### src/rtl/hour_chime_seq.sv
// Hourly chime sequencer: at the top of the hour, beeps Di N times (N = hour, 12/24h) with programmable on/off times.
// Optional build macro QUARTER_CHIME_EN adds 1/2/3-beep chimes at hh:15:00, hh:30:00 and hh:45:00.
module hour_chime_seq #(
  parameter int HOUR_MODE  = 12,
  parameter int BEEP_ON    = 500,
  parameter int BEEP_OFF   = 500,
  parameter int MAX_CHIMES = 24
) (
  input  logic       CP,
  input  logic       nCR,
  input  logic [7:0] Hour,
  input  logic [7:0] Minute,
  input  logic [7:0] Second,
  input  logic       tell,
  output logic       Di,
  output logic       busy,
  output logic [4:0] remain
);

  localparam int TMAX = (BEEP_ON > BEEP_OFF) ? BEEP_ON : BEEP_OFF;
  localparam int TW   = (TMAX > 1) ? $clog2(TMAX) : 1;
  localparam logic [TW-1:0] ON_LAST  = TW'(BEEP_ON - 1);
  localparam logic [TW-1:0] OFF_LAST = TW'(BEEP_OFF - 1);

  typedef enum logic [1:0] {IDLE, ON, OFF} state_t;

  state_t        state;
  logic [TW-1:0] timer;

  // BCD hour to beep count; malformed digits or hours past 23 give 0 (no chime)
  function automatic int hour_to_chimes(input logic [7:0] h);
    int tens;
    int ones;
    int bin;
    tens = int'(h[7:4]);
    ones = int'(h[3:0]);
    bin  = tens * 10 + ones;
    if (tens > 9 || ones > 9 || bin > 23) return 0;
    if (HOUR_MODE == 24) return (bin == 0) ? 24 : bin;
    return (bin == 0) ? 12 : ((bin > 12) ? bin - 12 : bin);
  endfunction

  function automatic logic [4:0] clamp_chimes(input int n);
    if (n > MAX_CHIMES) return 5'(MAX_CHIMES);
    return 5'(n);
  endfunction

  function automatic logic [TW-1:0] timer_inc(input logic [TW-1:0] t);
    return (t == '1) ? t : t + 1'b1;
  endfunction

  // Stage p0: combinational time-of-day match
  logic match_top_p0;
  logic match_top_p1;
  logic rise_top;
  logic trig;
  logic [4:0] trig_n;

  assign match_top_p0 = (Minute == 8'h00) && (Second == 8'h00);
  assign rise_top     = match_top_p0 & ~match_top_p1;

`ifdef QUARTER_CHIME_EN
  logic [2:0] match_qtr_p0;
  logic [2:0] match_qtr_p1;
  logic [2:0] rise_qtr;

  assign match_qtr_p0 = {Minute == 8'h45, Minute == 8'h30, Minute == 8'h15} & {3{Second == 8'h00}};
  assign rise_qtr     = match_qtr_p0 & ~match_qtr_p1;
`endif

  always_comb begin
    trig   = rise_top;
    trig_n = clamp_chimes(hour_to_chimes(Hour));
`ifdef QUARTER_CHIME_EN
    if (rise_qtr != 3'b000) begin
      trig   = 1'b1;
      trig_n = clamp_chimes(rise_qtr[0] ? 1 : (rise_qtr[1] ? 2 : 3));
    end
`endif
    trig = trig & tell & (state == IDLE);
  end

  // Stage p1: registered match history; reset to "already matched" so leaving reset at 00:00 stays silent
  always_ff @(posedge CP or negedge nCR) begin
    if (!nCR) begin
      match_top_p1 <= 1'b1;
`ifdef QUARTER_CHIME_EN
      match_qtr_p1 <= 3'b111;
`endif
    end else begin
      match_top_p1 <= match_top_p0;
`ifdef QUARTER_CHIME_EN
      match_qtr_p1 <= match_qtr_p0;
`endif
    end
  end

  // Stage p1: beep sequencer with registered buzzer/status outputs
  always_ff @(posedge CP or negedge nCR) begin
    if (!nCR) begin
      state  <= IDLE;
      Di     <= 1'b0;
      busy   <= 1'b0;
      remain <= 5'd0;
      timer  <= '0;
    end else begin
      case (state)
        IDLE: begin
          if (trig && trig_n != 5'd0) begin
            state  <= ON;
            Di     <= 1'b1;
            busy   <= 1'b1;
            remain <= trig_n;
            timer  <= '0;
          end
        end
        ON: begin
          if (!tell) begin
            state  <= IDLE;
            Di     <= 1'b0;
            busy   <= 1'b0;
            remain <= 5'd0;
            timer  <= '0;
          end else if (timer == ON_LAST) begin
            timer <= '0;
            Di    <= 1'b0;
            if (remain > 5'd1) begin
              state  <= OFF;
              remain <= remain - 5'd1;
            end else begin
              // last beep ends the sequence directly, no trailing gap
              state  <= IDLE;
              busy   <= 1'b0;
              remain <= 5'd0;
            end
          end else begin
            timer <= timer_inc(timer);
          end
        end
        OFF: begin
          if (!tell) begin
            state  <= IDLE;
            Di     <= 1'b0;
            busy   <= 1'b0;
            remain <= 5'd0;
            timer  <= '0;
          end else if (timer == OFF_LAST) begin
            state <= ON;
            Di    <= 1'b1;
            timer <= '0;
          end else begin
            timer <= timer_inc(timer);
          end
        end
        default: begin
          state  <= IDLE;
          Di     <= 1'b0;
          busy   <= 1'b0;
          remain <= 5'd0;
          timer  <= '0;
        end
      endcase
    end
  end

endmodule

### config.mk
export PLATFORM = asap7
export DESIGN_NAME = hour_chime_seq
export DESIGN_NICKNAME = d
export VERILOG_FILES = /design/src/rtl/hour_chime_seq.sv
export SDC_FILE = /design/constraint.sdc
export NUM_CORES = 1
export LEC_CHECK = 0
export ABC_AREA = 1
export BUFFER_PORTS_ARGS = -buffer_cell BUFx2_ASAP7_75t_R
export CORE_MARGIN = 1.5
export CORE_UTILIZATION = 28
export CORNER = BC
export CTS_CLUSTER_DIAMETER = 8
export DETAILED_ROUTE_END_ITERATION = 16
export GPL_TIMING_DRIVEN = 0
export SYNTH_ARGS = -nofsm -noshare
export SYNTH_HDL_FRONTEND = slang
export SYNTH_SLANG_ARGS = --single-unit
### constraint.sdc
# times in ps, capacitances in fF
create_clock -name CP -period 370 [get_ports CP]
set_clock_uncertainty 20 [all_clocks]
set_input_delay 37 -clock CP [delete_from_list [all_inputs] [get_ports CP]]
set_output_delay 37 -clock CP [all_outputs]
set_load 5 [all_outputs]
After elaboration in Yosys (flattened, before gate mapping)
Cells that the tools add are included.
{"block": "totals", "ff_bits": 19}
{"block": "op_classes", "n_addsub": 4, "n_reduce_logical": 14, "n_mux": 36, "n_lt_le_gt_ge": 6, "mul": 1, "bitwise_logic": 4, "n_eq_ne": 10}
{"cell": "$mux 32", "n": 3}
{"cell": "$mux 9", "n": 4}
{"cell": "$mux 5", "n": 7}
{"cell": "$gt 32x6->1 const B", "n": 1}
{"cell": "$logic_not 32->1", "n": 1}
{"cell": "$eq 9x9->1 const B", "n": 2}
{"cell": "$pmux 9 s2", "n": 1}
{"cell": "$logic_not 8->1", "n": 2}
{"cell": "$pmux 5 s3", "n": 1}
{"cell": "$mux 2", "n": 6}
{"cell": "$mux 1", "n": 11}
{"cell": "$sub 9x4->10 const B", "n": 1}
{"cell": "$add 8x4->9", "n": 1}
{"cell": "$add 9x1->9 const B", "n": 1}
{"cell": "$gt 9x4->1 const B", "n": 1}
{"cell": "$gt 9x5->1 const B", "n": 1}
{"cell": "$ne 3x3->1 const B", "n": 3}
{"cell": "$gt 4x4->1 const B", "n": 2}
{"cell": "$mul 4x3->7 const B", "n": 1}
{"cell": "$pmux 1 s3", "n": 2}
{"cell": "$pmux 2 s3", "n": 1}
{"cell": "$reduce_and 3->1", "n": 2}
{"cell": "$gt 5x1->1 const B", "n": 1}
{"cell": "$reduce_bool 5->1", "n": 1}
{"cell": "other kinds (14)", "n": 18}

Depth between registers and ports, before layout
Gate-level depths: netlist of run 1.
{"block": "logic_depth", "word_depth": 13, "mapped_depth": 14, "mapped_depth_nobuf": 13}

Worst setup path before layout of run 1
Ideal clock, no wire load.
{"block": "synth_timing", "path_type": "input to register", "startpoint": "in Hour[4]", "endpoint": "reg remain[2]", "setup_time_ps": 15.2, "arrival_time_ps": 289.2, "stages": 10, "n_path_buf": 1, "t_required_ps": 334.8, "slack_ps": 45.6, "path_cell_list": "BUFx4f > AND2x2 > FAx1 > FAx1 > INVx1 > OR3x1 > NAND3x1 > XNOR2x2 > OAI21x1 > AOI21x1"}
{"block": "synth_via", "elab_chain_len": 13}
{"element": "start: declaration", "line_no": "11", "rtl": "input logic [7:0] Hour,"}
{"element": "$mul 4x3->7", "line_no": "37", "rtl": "bin = tens * 10 + ones;"}
{"element": "$add 8x4->9", "line_no": "37"}
{"element": "$sub 9x4->10, or another cell as far along", "line_no": "40", "rtl": "return (bin == 0) ? 12 : ((bin > 12) ? bin - 12 : bin);"}
{"element": "$mux 32 or $logic_or 1x1->1 (tied branches)", "line_no": "40, 38"}
{"element": "$mux 32 or $mux 1 (tied branches)", "line_no": "40, 38"}
{"element": "$mux 32 *", "line_no": "39", "rtl": "if (HOUR_MODE == 24) return (bin == 0) ? 24 : bin;"}
{"element": "$gt 32x6->1", "line_no": "44", "rtl": "if (n > MAX_CHIMES) return 5'(MAX_CHIMES);"}
{"element": "$mux 1", "line_no": "44"}
{"element": "$mux 5 *", "line_no": "45", "rtl": "return 5'(n);"}
{"element": "$reduce_bool 5->1", "line_no": "109", "rtl": "if (trig && trig_n != 5'd0) begin"}
{"element": "$logic_and 1x1->1", "line_no": "109"}
{"element": "$ne 2x1->1 (no source line)"}
{"element": "$reduce_and 3->1 (no source line)"}
{"element": "end signal: assignment", "line_no": "113", "rtl": "remain <= trig_n;"}
{"element": "end signal: assignment", "line_no": "129", "rtl": "remain <= remain - 5'd1;"}
{"element": "end: declaration", "line_no": "17", "rtl": "output logic [4:0] remain"}
Mark *: on every way between the ends. The rest lies on a longest branch, timed or not. The select of a mux whose other input is x is not followed.
A chain may end at the register's enable or synchronous reset.

Worst setup path in the final report of run 1
Ends and elaborated chain as after synthesis.

==> impl_metrics.csv, run 1 <==
group,metric,value,unit
worst_setup_path,path_cells,"BUFx4f > AND2x2 > FAx1 > FAx1 > INVx1 > OR3x1 > NAND3x1 > XNOR2x2 > OAI21x1 > AOI21x1",
routing,routedWlPerCell,1.33,um
place,dpl_cell_area,30.4,um^2
floorplanning,initial_core_util,29.2,%
routing,drt.antenna.violating_nets,0,
pwr,p_comb_share,64.3,%
synthesis,syn_area,25.5,um^2
pwr,switchingPower,206,uW
clocking,cts.clk_slew.worst_paths,24,ps
clocking,cts-root-buf,"BUFx2",
place,numPortBuffers,30,
clocking,cts.repair.resized,0,
cells_and_area,fillCellCount,443,
routing,totalWireLength,431,um
pwr,power.share.sequential,24.4,%
routing,drt_iter0_markers,49,
cells_and_area,seqCellArea,6.82,um^2
floorplanning,core,87.2,um^2
worst_setup_path,endpoint_kind,"flip-flop",
worst_setup_path,cp.buffers_inverters,2,
cells_and_area,design_area,31.0,um^2
global_routing,grt_pass1_wl,725,um
timing,rsz0062_at_grt,"false",
timing,hold_ws,6.60,ps
routing,first_pass_iters,2,
pwr,powerDensity,13500,mW/mm^2
global_routing,grt_usage,3.46,%
timing,tightest_slew,99.0,ps
synthesis,syn_inst,202,
synthesis,avgSynthCellArea,0.126,um^2
place,post-dp-hpwl,372,um
floorplanning,core.rowCount,34,
cells_and_area,multiInputGateArea,16.4,um^2
timing,period_share,81.2,%
clocking,clkSinkCount,18,
hold_path,hp-class,"in -> async",
routing,viasPerCell,5.54,
job,max-cap-violations,0,
floorplanning,pin_count,34,
clocking,cts_setup_buffers,0,
worst_setup_path,arrival,301,ps
pwr,irDropWorstVdd,4.03,mV
worst_setup_path,cp_slowest_cell,"FAx1",
timing,slew_violations,0,
place,gp_congestion,0.517,
worst_setup_path,cp-start-kind,"input port",
cells_and_area,n_antenna_cell,0,
synthesis,ys_ff_latch,18,
clocking,htreeDepth,1,
clocking,cts_buffers,3,
timing,hold_viol,0,
worst_setup_path,cp_common_cell,"FAx1",
synthesis,ys_types,31,
timing,finalSetupViolCount,0,
synthesis,synth-warning-count,1,
clocking,clk_latency,34,ps
floorplanning,die_h,12.5,um
pwr,leakagePower,16.3,nW
pwr,power_frac_clock,11.3,%
timing,relSlewSlack,69.1,%
timing,setup-tns-final,0,ps
routing,vias,1796,
global_routing,grt_start_max_net_pins,15,
timing,fmax,3330,MHz
synthesis,yosysSeqAreaShare,26.8,%
floorplanning,die_w,12.5,um
pwr,power.total,419,uW
clocking,cts_tree,"built",
run_status,status,"finished, final reports clean",
worst_setup_path,crit_family,"adder cells",
cells_and_area,drive_gt1_share,30.1,%
worst_setup_path,worstSetupPathType,"in -> reg",
cells_and_area,nNetsFinal,286,
cells_and_area,area_growth,21.7,%
global_routing,overflow,0,
worst_setup_path,cp.required,371,ps
global_routing,grt_pass1_vias,1672,
timing,timing.final.crit_period,300,ps
worst_setup_path,slowest_delay,87,ps
routing,drc,0,
pwr,internal_power,213,uW
worst_setup_path,crit_fanout,7,
clocking,clockBufferDepth,2,
floorplanning,dieArea,157,um^2
pwr,p_sw_share,49.2,%
## synth_stat cells
cell type | count | area (um^2)
FAx1 | 2 | 0.408
OR4x1 | 5 | 0.510
XOR2x1 | 3 | 0.525
NOR3x2 | 1 | 0.292
AOI21x1 | 9 | 1.05
OAI21x1 | 14 | 1.63
AND3x1 | 9 | 0.787
AO21x1 | 6 | 0.525
NOR3x1 | 1 | 0.160
AO32x1 | 1 | 0.117
DFFASRHQNx1 | 18 | 6.82
INVx2 | 2 | 0.117
XNOR2x2 | 7 | 1.12
OAI22x1 | 7 | 1.02
NAND2x2 | 1 | 0.146
BUFx4f | 2 | 0.233
OR3x1 | 1 | 0.0875
AND2x4 | 1 | 0.146
MAJx2 | 1 | 0.131
INVx1 | 33 | 1.44
XOR2x2 | 9 | 1.44
BUFx6f | 3 | 0.437
AND4x1 | 1 | 0.102
OA21x2 | 4 | 0.408
OR5x1 | 3 | 0.350
NOR2x1 | 22 | 1.92
AND2x2 | 8 | 0.700
NAND2x1 | 21 | 1.84
NAND3x1 | 5 | 0.802
NOR2x2 | 1 | 0.146
TIEHIx1 | 1 | 0.0437
## kinds of logic after synthesis
logic type,Yosys count,share of synthesized area [%]
other,1,0.172
DFF,18,26.8
buffers and inverters,40,8.76
xor gates and xnor gates,19,12.1
adders and majority gates,3,2.12
and+or+nand+nor,80,31.4
AOI/OAI and AO/OA,41,18.7
## worst paths after layout
kind / start / end / slack (ps) / depth (start not counted)
max: Hour[4] / remain[2] / 70 / 10
min: nCR / timer[0] / 7 / 3
max reg2reg: timer[5] / state[1] / 133 / 5
min reg2reg: timer[8] / timer[8] / 20 / 1
max in group asynchronous: nCR / remain[1] / 283 / 4
min in group CP: Hour[0] / remain[0] / 7 / 4
## timing repair
item | CTS | global route
endpoints found under the setup margin | 0 | 0
hold endpoints to repair | 18 | 0
hold buffers | 3 | 0
## sequential cells by signal (all words and copies together) (netlist names)
| signal | cells |
|---|---|
| match_top_p1 | 1 |
| state | 2 |
| timer | 9 |
| remain | 5 |
| busy | 1 |
## per-stage QoR
| stage | std cells | utilization, % | worst slack [ps] |
|---|---|---|---|
| CTS | 324 | 35.5 | 68.6 |
| global placement | 317 | 34.8 | 30.9 |
| detailed placement | 317 | 34.8 | 31.7 |
| global route | 324 | 35.5 | 56.3 |
| finish | 324 | 35.5 | 69.7 |
| floorplan | 219 | - | 45.6 |
## cells in the final DEF, fill, tap and decap left out, types with 2 or more instances in the layout
master	count
AND2x2	8
AND3x1	9
AO21x1	6
AOI21x1	9
BUFx2	36
BUFx4f	2
BUFx6f	3
DFFASRHQNx1	18
FAx1	2
INVx1	33
INVx2	2
NAND2x1	21
NAND3x1	5
NOR2x1	22
OA21x2	4
OAI21x1	14
OAI22x1	7
OR4x1	5
OR5x1	3
TIEHIx1	18
XNOR2x2	7
XOR2x1	3
XOR2x2	9
## metal layers
layer	routed length, um	vias to the layer above	global-route usage (%)
M7	0	-	0
M6	0	0	0
M5	37	0	1.65
M4	30	26	1.04
M3	188	60	6.48
M2	175	975	7.82
M1	-	735	-
## final cells by class
type	instances	share of cell area (%)
Buffer	5	2.16
Timing Repair Buffer	33	7.76
Tap cell	68	6.40
Inverter	35	5.03
Clock buffer	4	1.27
Multi-Input combinational cell	143	52.8
Tie cell	18	2.54
Sequential cell	18	22.0
## power by group through the flow
stage	Clock, mW	Sequential [mW]	Combinational (mW)
after floorplan	0	0.101	0.235
after global placement	0	0.104	0.270
after detailed placement	0	0.104	0.272
after CTS	0.0480	0.102	0.273
after global routing	0.0493	0.103	0.284
final	0.0472	0.102	0.270
## worst register-to-register path, stage delays in order (launching register included)
cell	delay, ps
DFFASRHQNx1	59
OR4x1	31
OR5x1	34
OA21x2	21
INVx1	32
AO32x1	27
Note: power is estimated with default switching activity, not from simulation.
==> run 2: changes to the inputs <==
ABC_AREA = 0   (was 1)
clock period = 310 ps   (was 370 ps; I/O delays follow)
==> run 2 against run 1 <==
Against the previous run: synthesized cell count fell by 25%; global-route usage rose by 0.45 points; hold slack got worse by 6.2 ps; setup slack got worse by 42 ps; combinational power rose by 11%; core utilization rose by 2.3 points; clock-buffer cell count did not move; flip-flop and latch count did not move; non-clock buffer count rose by 6; first-iteration DRC count fell by 8.2%; wire length fell by 8.1%; clock power rose by 19%; largest cell class unchanged; largest power group unchanged.
==> impl_metrics.csv, run 2 <==
group,metric,value,unit
clocking,cts.clk_slew.worst_paths,24,ps
timing,period_share,91.1,%
cells_and_area,reg_top3,"timer x9, remain x5, state x2",
place,post-dp-hpwl,317,um
global_routing,grt_start_max_net_pins,18,
worst_setup_path,cp.buffers_inverters,2,
synthesis,avgSynthCellArea,0.131,um^2
cells_and_area,fillCellCount,384,
worst_setup_path,cp.required,311,ps
pwr,irDropWorstVdd,3.71,mV
routing,drt_iter0_markers,45,
worst_setup_path,crit_fanout,10,
cells_and_area,drive_gt1_share,43.7,%
timing,slew_violations,0,
timing,rsz0062_at_grt,"false",
global_routing,grt_pass1_vias,1435,
routing,drt.antenna.violating_nets,0,
floorplanning,dieArea,130,um^2
routing,vias,1587,
cells_and_area,area_growth,29.9,%
synthesis,syn_inst,151,
clocking,clk_latency,34,ps
clocking,clockBufferDepth,2,
cells_and_area,nNetsFinal,243,
cells_and_area,top_register,"timer",
synthesis,syn_area,19.7,um^2
synthesis,async_flop_share,100,%
synthesis,synth-warning-count,1,
global_routing,overflow,0,
cells_and_area,design_area,25.6,um^2
cells_and_area,layout.cells.non_filler,273,
floorplanning,die_w,11.4,um
synthesis,ys_top_cells_by_count,"22 x INVx1, 18 x DFFASRHQNx1, 15 x AO21x1",
routing,routedWlPerCell,1.45,um
clocking,htreeDepth,1,
place,gp_congestion,0.523,
clocking,cts-root-buf,"BUFx2",
global_routing,grt_pass1_wl,653,um
job,max-cap-violations,0,
synthesis,yosys.area.top_type,"DFFASRHQNx1",
worst_setup_path,cp-start-kind,"input port",
synthesis,ys_types,28,
worst_setup_path,slowest_delay,33,ps
synthesis,synth_top_cells_by_area,"DFFASRHQNx1 35%, AO21x1 6.6%, INVx1 4.9%",
synthesis,ys_ff_latch,18,
clocking,cts_tree,"built",
timing,hold_viol,0,
worst_setup_path,crit_family,"compound AO/OA/AOI/OAI gates",
floorplanning,core,67.8,um^2
clocking,clkSinkCount,18,
pwr,leakagePower,13.5,nW
synthesis,yosysSeqAreaShare,34.6,%
place,dpl_cell_area,24.7,um^2
worst_setup_path,worstSetupPathType,"in -> reg",
synthesis,synth_most_common_cell,"INVx1",
pwr,powerDensity,18700,mW/mm^2
worst_setup_path,path_cells,"BUFx2 > AND2x2 > FAx1 > FAx1 > XNOR2x2 > XNOR2x2 > AO221x2 > AO21x2 > BUFx6f > OAI21x1 > OA211x2",
floorplanning,pin_count,34,
clocking,cts_buffers,3,
cells_and_area,final_cell_mix,"43 x BUFx2, 22 x INVx1, 18 x DFFASRHQNx1, 18 x TIEHIx1, 14 x AO21x1",
cells_and_area,n_antenna_cell,0,
worst_setup_path,cp_slowest_cell,"AO221x2",
cells_and_area,postLayoutCoreUtil,37.8,%
synthesis,yosys.area.top_type_share,34.6,%
hold_path,hp-class,"in -> async",
routing,viasPerCell,5.81,
synthesis,synth_flop_cell,"DFFASRHQNx1",
routing,totalWireLength,396,um
cells_and_area,largest_register_ff_count,9,
timing,tightest_slew,86.2,ps
run_status,status,"finished, final reports clean",
routing,drc,0,
place,numPortBuffers,33,
timing,fmax,3540,MHz
timing,finalSetupViolCount,0,
routing,first_pass_iters,4,
floorplanning,core.rowCount,30,
worst_setup_path,endpoint_kind,"flip-flop",
timing,timing.final.crit_period,282,ps
clocking,cts.repair.resized,0,
floorplanning,die_h,11.4,um
timing,setup-tns-final,0,ps
worst_setup_path,arrival,283,ps
timing,relSlewSlack,73.1,%
pwr,power.total,480,uW
place,post-place-cells,261,
global_routing,grt_usage,3.91,%
cells_and_area,layout_commonest_cell,"BUFx2",
floorplanning,initial_core_util,29.1,%
run 2: final cells by class:
cell class | instances | area, um^2 | share of cell area (%)
Tap cell | 60 | 1.75 | 6.82
Inverter | 22 | 0.962 | 3.75
Clock buffer | 4 | 0.394 | 1.53
Timing Repair Buffer | 41 | 3.00 | 11.7
Sequential cell | 18 | 6.82 | 26.6
Buffer | 3 | 0.379 | 1.48
Multi-Input combinational cell | 107 | 11.5 | 45.0
Tie cell | 18 | 0.787 | 3.07
run 2: layer usage:
metal | vias to the layer above | GRT usage, % | share of wire (%) | wire length (um)
M3 | 79 | 6.52 | 41 | 162
M4 | 8 | 2.32 | 12 | 49
M7 | - | 0 | 0 | 0
M1 | 636 | - | - | -
M2 | 864 | 9.31 | 44 | 173
M5 | 0 | 1.15 | 2.8 | 11
M6 | 0 | 0 | 0 | 0
run 2: logic make-up (layout without fill, tap and decap cells):
logic type               Yosys count  count (layout)  share of synthesized area, %
XOR/XNOR                           7               7                          5.69
buffers and inverters             25              70                          6.79
adder cells (fa/ha/maj)            3               3                          2.73
other                              1              18                         0.222
AO/OA/AOI/OAI                     49              49                          27.4
flip-flops                        18              18                          34.6
AND/OR/NAND/NOR                   48              48                          22.6
run 2: worst paths after layout:
check / end / slack (ps) / from / depth (start not counted)
setup / recovery: timer[1] / 28 / Hour[4] / 11
hold / removal: match_top_p1 / 0.4 / nCR / 4
setup reg to reg: timer[3] / 61 / timer[2] / 8
hold reg to reg: remain[4] / 28 / remain[4] / 2
max in group asynchronous: state[0] / 226 / nCR / 5
min in group CP: state[0] / 4 / tell / 3
run 2: power by group:
group          total (mW)  leakage, nW  internal [mW]  switching (mW)
clock network      0.0560        0.283         0.0276          0.0284
registers           0.124         1.89         0.0974          0.0270
logic               0.300         11.4          0.150           0.150
run 2: through the flow:
stage | hold WS [ps] | worst slack [ps]
floorplan | -14.8 | 0.439
global placement | 20.1 | -42.1
detailed placement | 20.4 | -43.0
CTS | 0.140 | 28.6
global route | 1.19 | 21.0
finish | 0.392 | 27.6
run 2: repair_timing:
action	4_1_cts	5_1_grt
hold buffers	7	0
setup buffers	1	0
endpoints found under the setup margin	7	0
hold endpoints to repair	19	0
run 2: worst reg2reg max path: stages (launching register included):
cell         delay (ps)
DFFASRHQNx1          56
OR5x1                47
OR2x2                23
INVx1                 8
AND3x1               23
AO21x2               19
BUFx6f               17
OAI21x1               8
OA211x2              27
==> run 3: changes to the inputs <==
==> constraint.sdc (replaced) <==
# times in ps, capacitances in fF
create_clock -name CP -period 310 [get_ports CP]
set_clock_uncertainty 20 [all_clocks]
set_input_delay 46.5 -clock CP [delete_from_list [all_inputs] [get_ports CP]]
set_output_delay 46.5 -clock CP [all_outputs]
set_load 5 [all_outputs]
==> run 3 against run 2 <==
Against the previous run: clock-buffer cell count unchanged; sequential power hardly changed; die area is the same; critical endpoint is now timer[3].
==> impl_metrics.csv, run 3 (synthesized netlist as in run 2, its figures left out) <==
group,metric,value,unit
run_status,status,"finished, final reports clean",
timing,fmax,3380,MHz
worst_setup_path,crit_fanout,10,
worst_setup_path,reg2reg_to,"timer[3]",
floorplanning,die_w,11.4,um
floorplanning,die_h,11.4,um
pwr,p_comb_share,62.8,%
timing,tightest_slew,87.0,ps
worst_setup_path,worstSetupPathType,"in -> reg",
clocking,htreeDepth,1,
routing,viasPerCell,5.76,
routing,drt_iter0_markers,45,
clocking,cts-root-buf,"BUFx2",
global_routing,overflow,0,
clocking,cts.clk_slew.worst_paths,25,ps
floorplanning,core.rowCount,30,
global_routing,grt_pass1_vias,1459,
clocking,clockBufferDepth,2,
worst_setup_path,path_cells,"BUFx2 > AND2x4 > FAx1 > FAx1 > XNOR2x2 > XNOR2x2 > AO221x2 > AO21x2 > BUFx6f > OAI21x1 > OA211x2",
hold_path,hp-class,"in -> async",
cells_and_area,reg_top3,"timer x9, remain x5, state x2",
timing,slew_violations,0,
pwr,p_sw_share,42.5,%
routing,drc,0,
pwr,power.total,485,uW
cells_and_area,n_antenna_cell,0,
timing,period_share,95.5,%
worst_setup_path,cp.buffers_inverters,2,
global_routing,grt_start_max_net_pins,19,
cells_and_area,area_growth,28.7,%
cells_and_area,multiInputGateArea,11.6,um^2
cells_and_area,postLayoutCoreUtil,37.5,%
floorplanning,core,67.8,um^2
routing,routedWlPerCell,1.43,um
clocking,clkSinkCount,18,
timing,relSlewSlack,72.8,%
timing,timing.final.crit_period,296,ps
cells_and_area,layout_commonest_cell,"BUFx2",
pwr,leakagePower,13.4,nW
timing,hold_viol,0,
clocking,cts_buffers,3,
pwr,powerDensity,19100,mW/mm^2
worst_setup_path,endpoint_kind,"flip-flop",
pwr,power_frac_clock,11.7,%
worst_setup_path,arrival,298,ps
cells_and_area,drive_gt1_share,42.3,%
pwr,power.share.sequential,25.6,%
clocking,cts.repair.resized,0,
cells_and_area,final_cell_mix,"37 x BUFx2, 22 x INVx1, 18 x DFFASRHQNx1, 18 x TIEHIx1, 14 x AO21x1",
pwr,switchingPower,206,uW
floorplanning,pin_count,34,
worst_setup_path,cp-start-kind,"input port",
pwr,internal_power,279,uW
cells_and_area,seqCellArea,6.82,um^2
worst_setup_path,r2r_cells,8,
worst_setup_path,r2r_start,"timer[2]",
place,numPortBuffers,33,
job,max-cap-violations,0,
pwr,irDropWorstVdd,3.54,mV
cells_and_area,largest_register_ff_count,9,
worst_setup_path,rrSetupSlack,60,ps
routing,drt.antenna.violating_nets,0,
routing,vias,1544,
floorplanning,initial_core_util,29.1,%
cells_and_area,nNetsFinal,238,
timing,finalSetupViolCount,0,
worst_setup_path,slowest_delay,32,ps
cells_and_area,top_register,"timer",
floorplanning,dieArea,130,um^2
routing,totalWireLength,384,um
cells_and_area,fillCellCount,354,
place,gp_congestion,0.520,
global_routing,grt_usage,3.86,%
worst_setup_path,cp_slowest_cell,"AO221x2",
place,post-dp-hpwl,320,um
timing,rsz0062_at_grt,"false",
global_routing,grt_pass1_wl,651,um
routing,first_pass_iters,4,
worst_setup_path,crit_family,"compound AO/OA/AOI/OAI gates",
worst_setup_path,cp.required,312,ps
clocking,clk_latency,34,ps
clocking,cts_tree,"built",
## run 3: worst max-delay path by stage
stage          startpoint  depth (start not counted)        to
5_1_grt           Hour[4]                         11  timer[1]
6_report          Hour[4]                         11  timer[3]
4_1_cts           Hour[4]                         11  timer[1]
2_1_floorplan     Hour[4]                          8  timer[1]
3_3_place_gp      Hour[4]                          9  timer[1]
3_5_place_dp      Hour[4]                          9  timer[1]
## run 3: layer usage
metal | vias up | routed length [um] | track usage, %
M1 | 626 | - | -
M6 | 0 | 0 | 0
M7 | - | 0 | 0
M5 | 0 | 11 | 1.18
M3 | 66 | 154 | 6.42
M2 | 845 | 169 | 8.99
M4 | 7 | 49 | 2.44
## run 3: layout make-up
cell class                 instances  share of cell area (%)
buffer                             3                    1.72
clock buffer                       4                    1.55
inverter                          22                    3.79
multi-input combinational        107                    45.7
sequential                        18                    26.9
tap                               60                    6.88
tie                               18                    3.10
timing repair buffer              36                    10.4
## run 3: power by group through the flow
stage / sequential [mW] / clock [mW] / combinational (mW)
after global placement: 0.127 / 0 / 0.302
after CTS: 0.124 / 0.0574 / 0.307
final: 0.124 / 0.0565 / 0.304
after detailed placement: 0.127 / 0 / 0.303
after global routing: 0.126 / 0.0595 / 0.320
after floorplan: 0.124 / 0 / 0.256
## run 3: worst reg2reg max path, stage by stage (launching register included)
cell,delay [ps]
DFFASRHQNx1,56
OR5x1,47
OR2x2,24
INVx1,8
AND3x1,23
AO21x2,19
BUFx6f,17
OAI21x1,8
OA211x2,28
## run 3: repair_timing
item / 4_1_cts / 5_1_grt
setup endpoints to repair: 14 / 0
hold buffers: 1 / 0
setup buffers: 2 / 0
endpoints found under the hold margin: 17 / 0
## run 3: metrics by stage
stage | setup WS, ps | hold WS [ps] | std cells | cell area [um^2] | setup TNS (ps)
finish | 13.8 | 7.36 | 268 | 25.4 | 0
global route | 5.53 | 8.08 | 268 | 25.4 | 0
CTS | 13.5 | 8.39 | 268 | 25.4 | 0
detailed placement | -57.9 | 27.5 | 261 | 24.8 | -783
global placement | -56.9 | 26.9 | 261 | 24.8 | -765
floorplan | -12.9 | 0.708 | 168 | 20.6 | -73.9
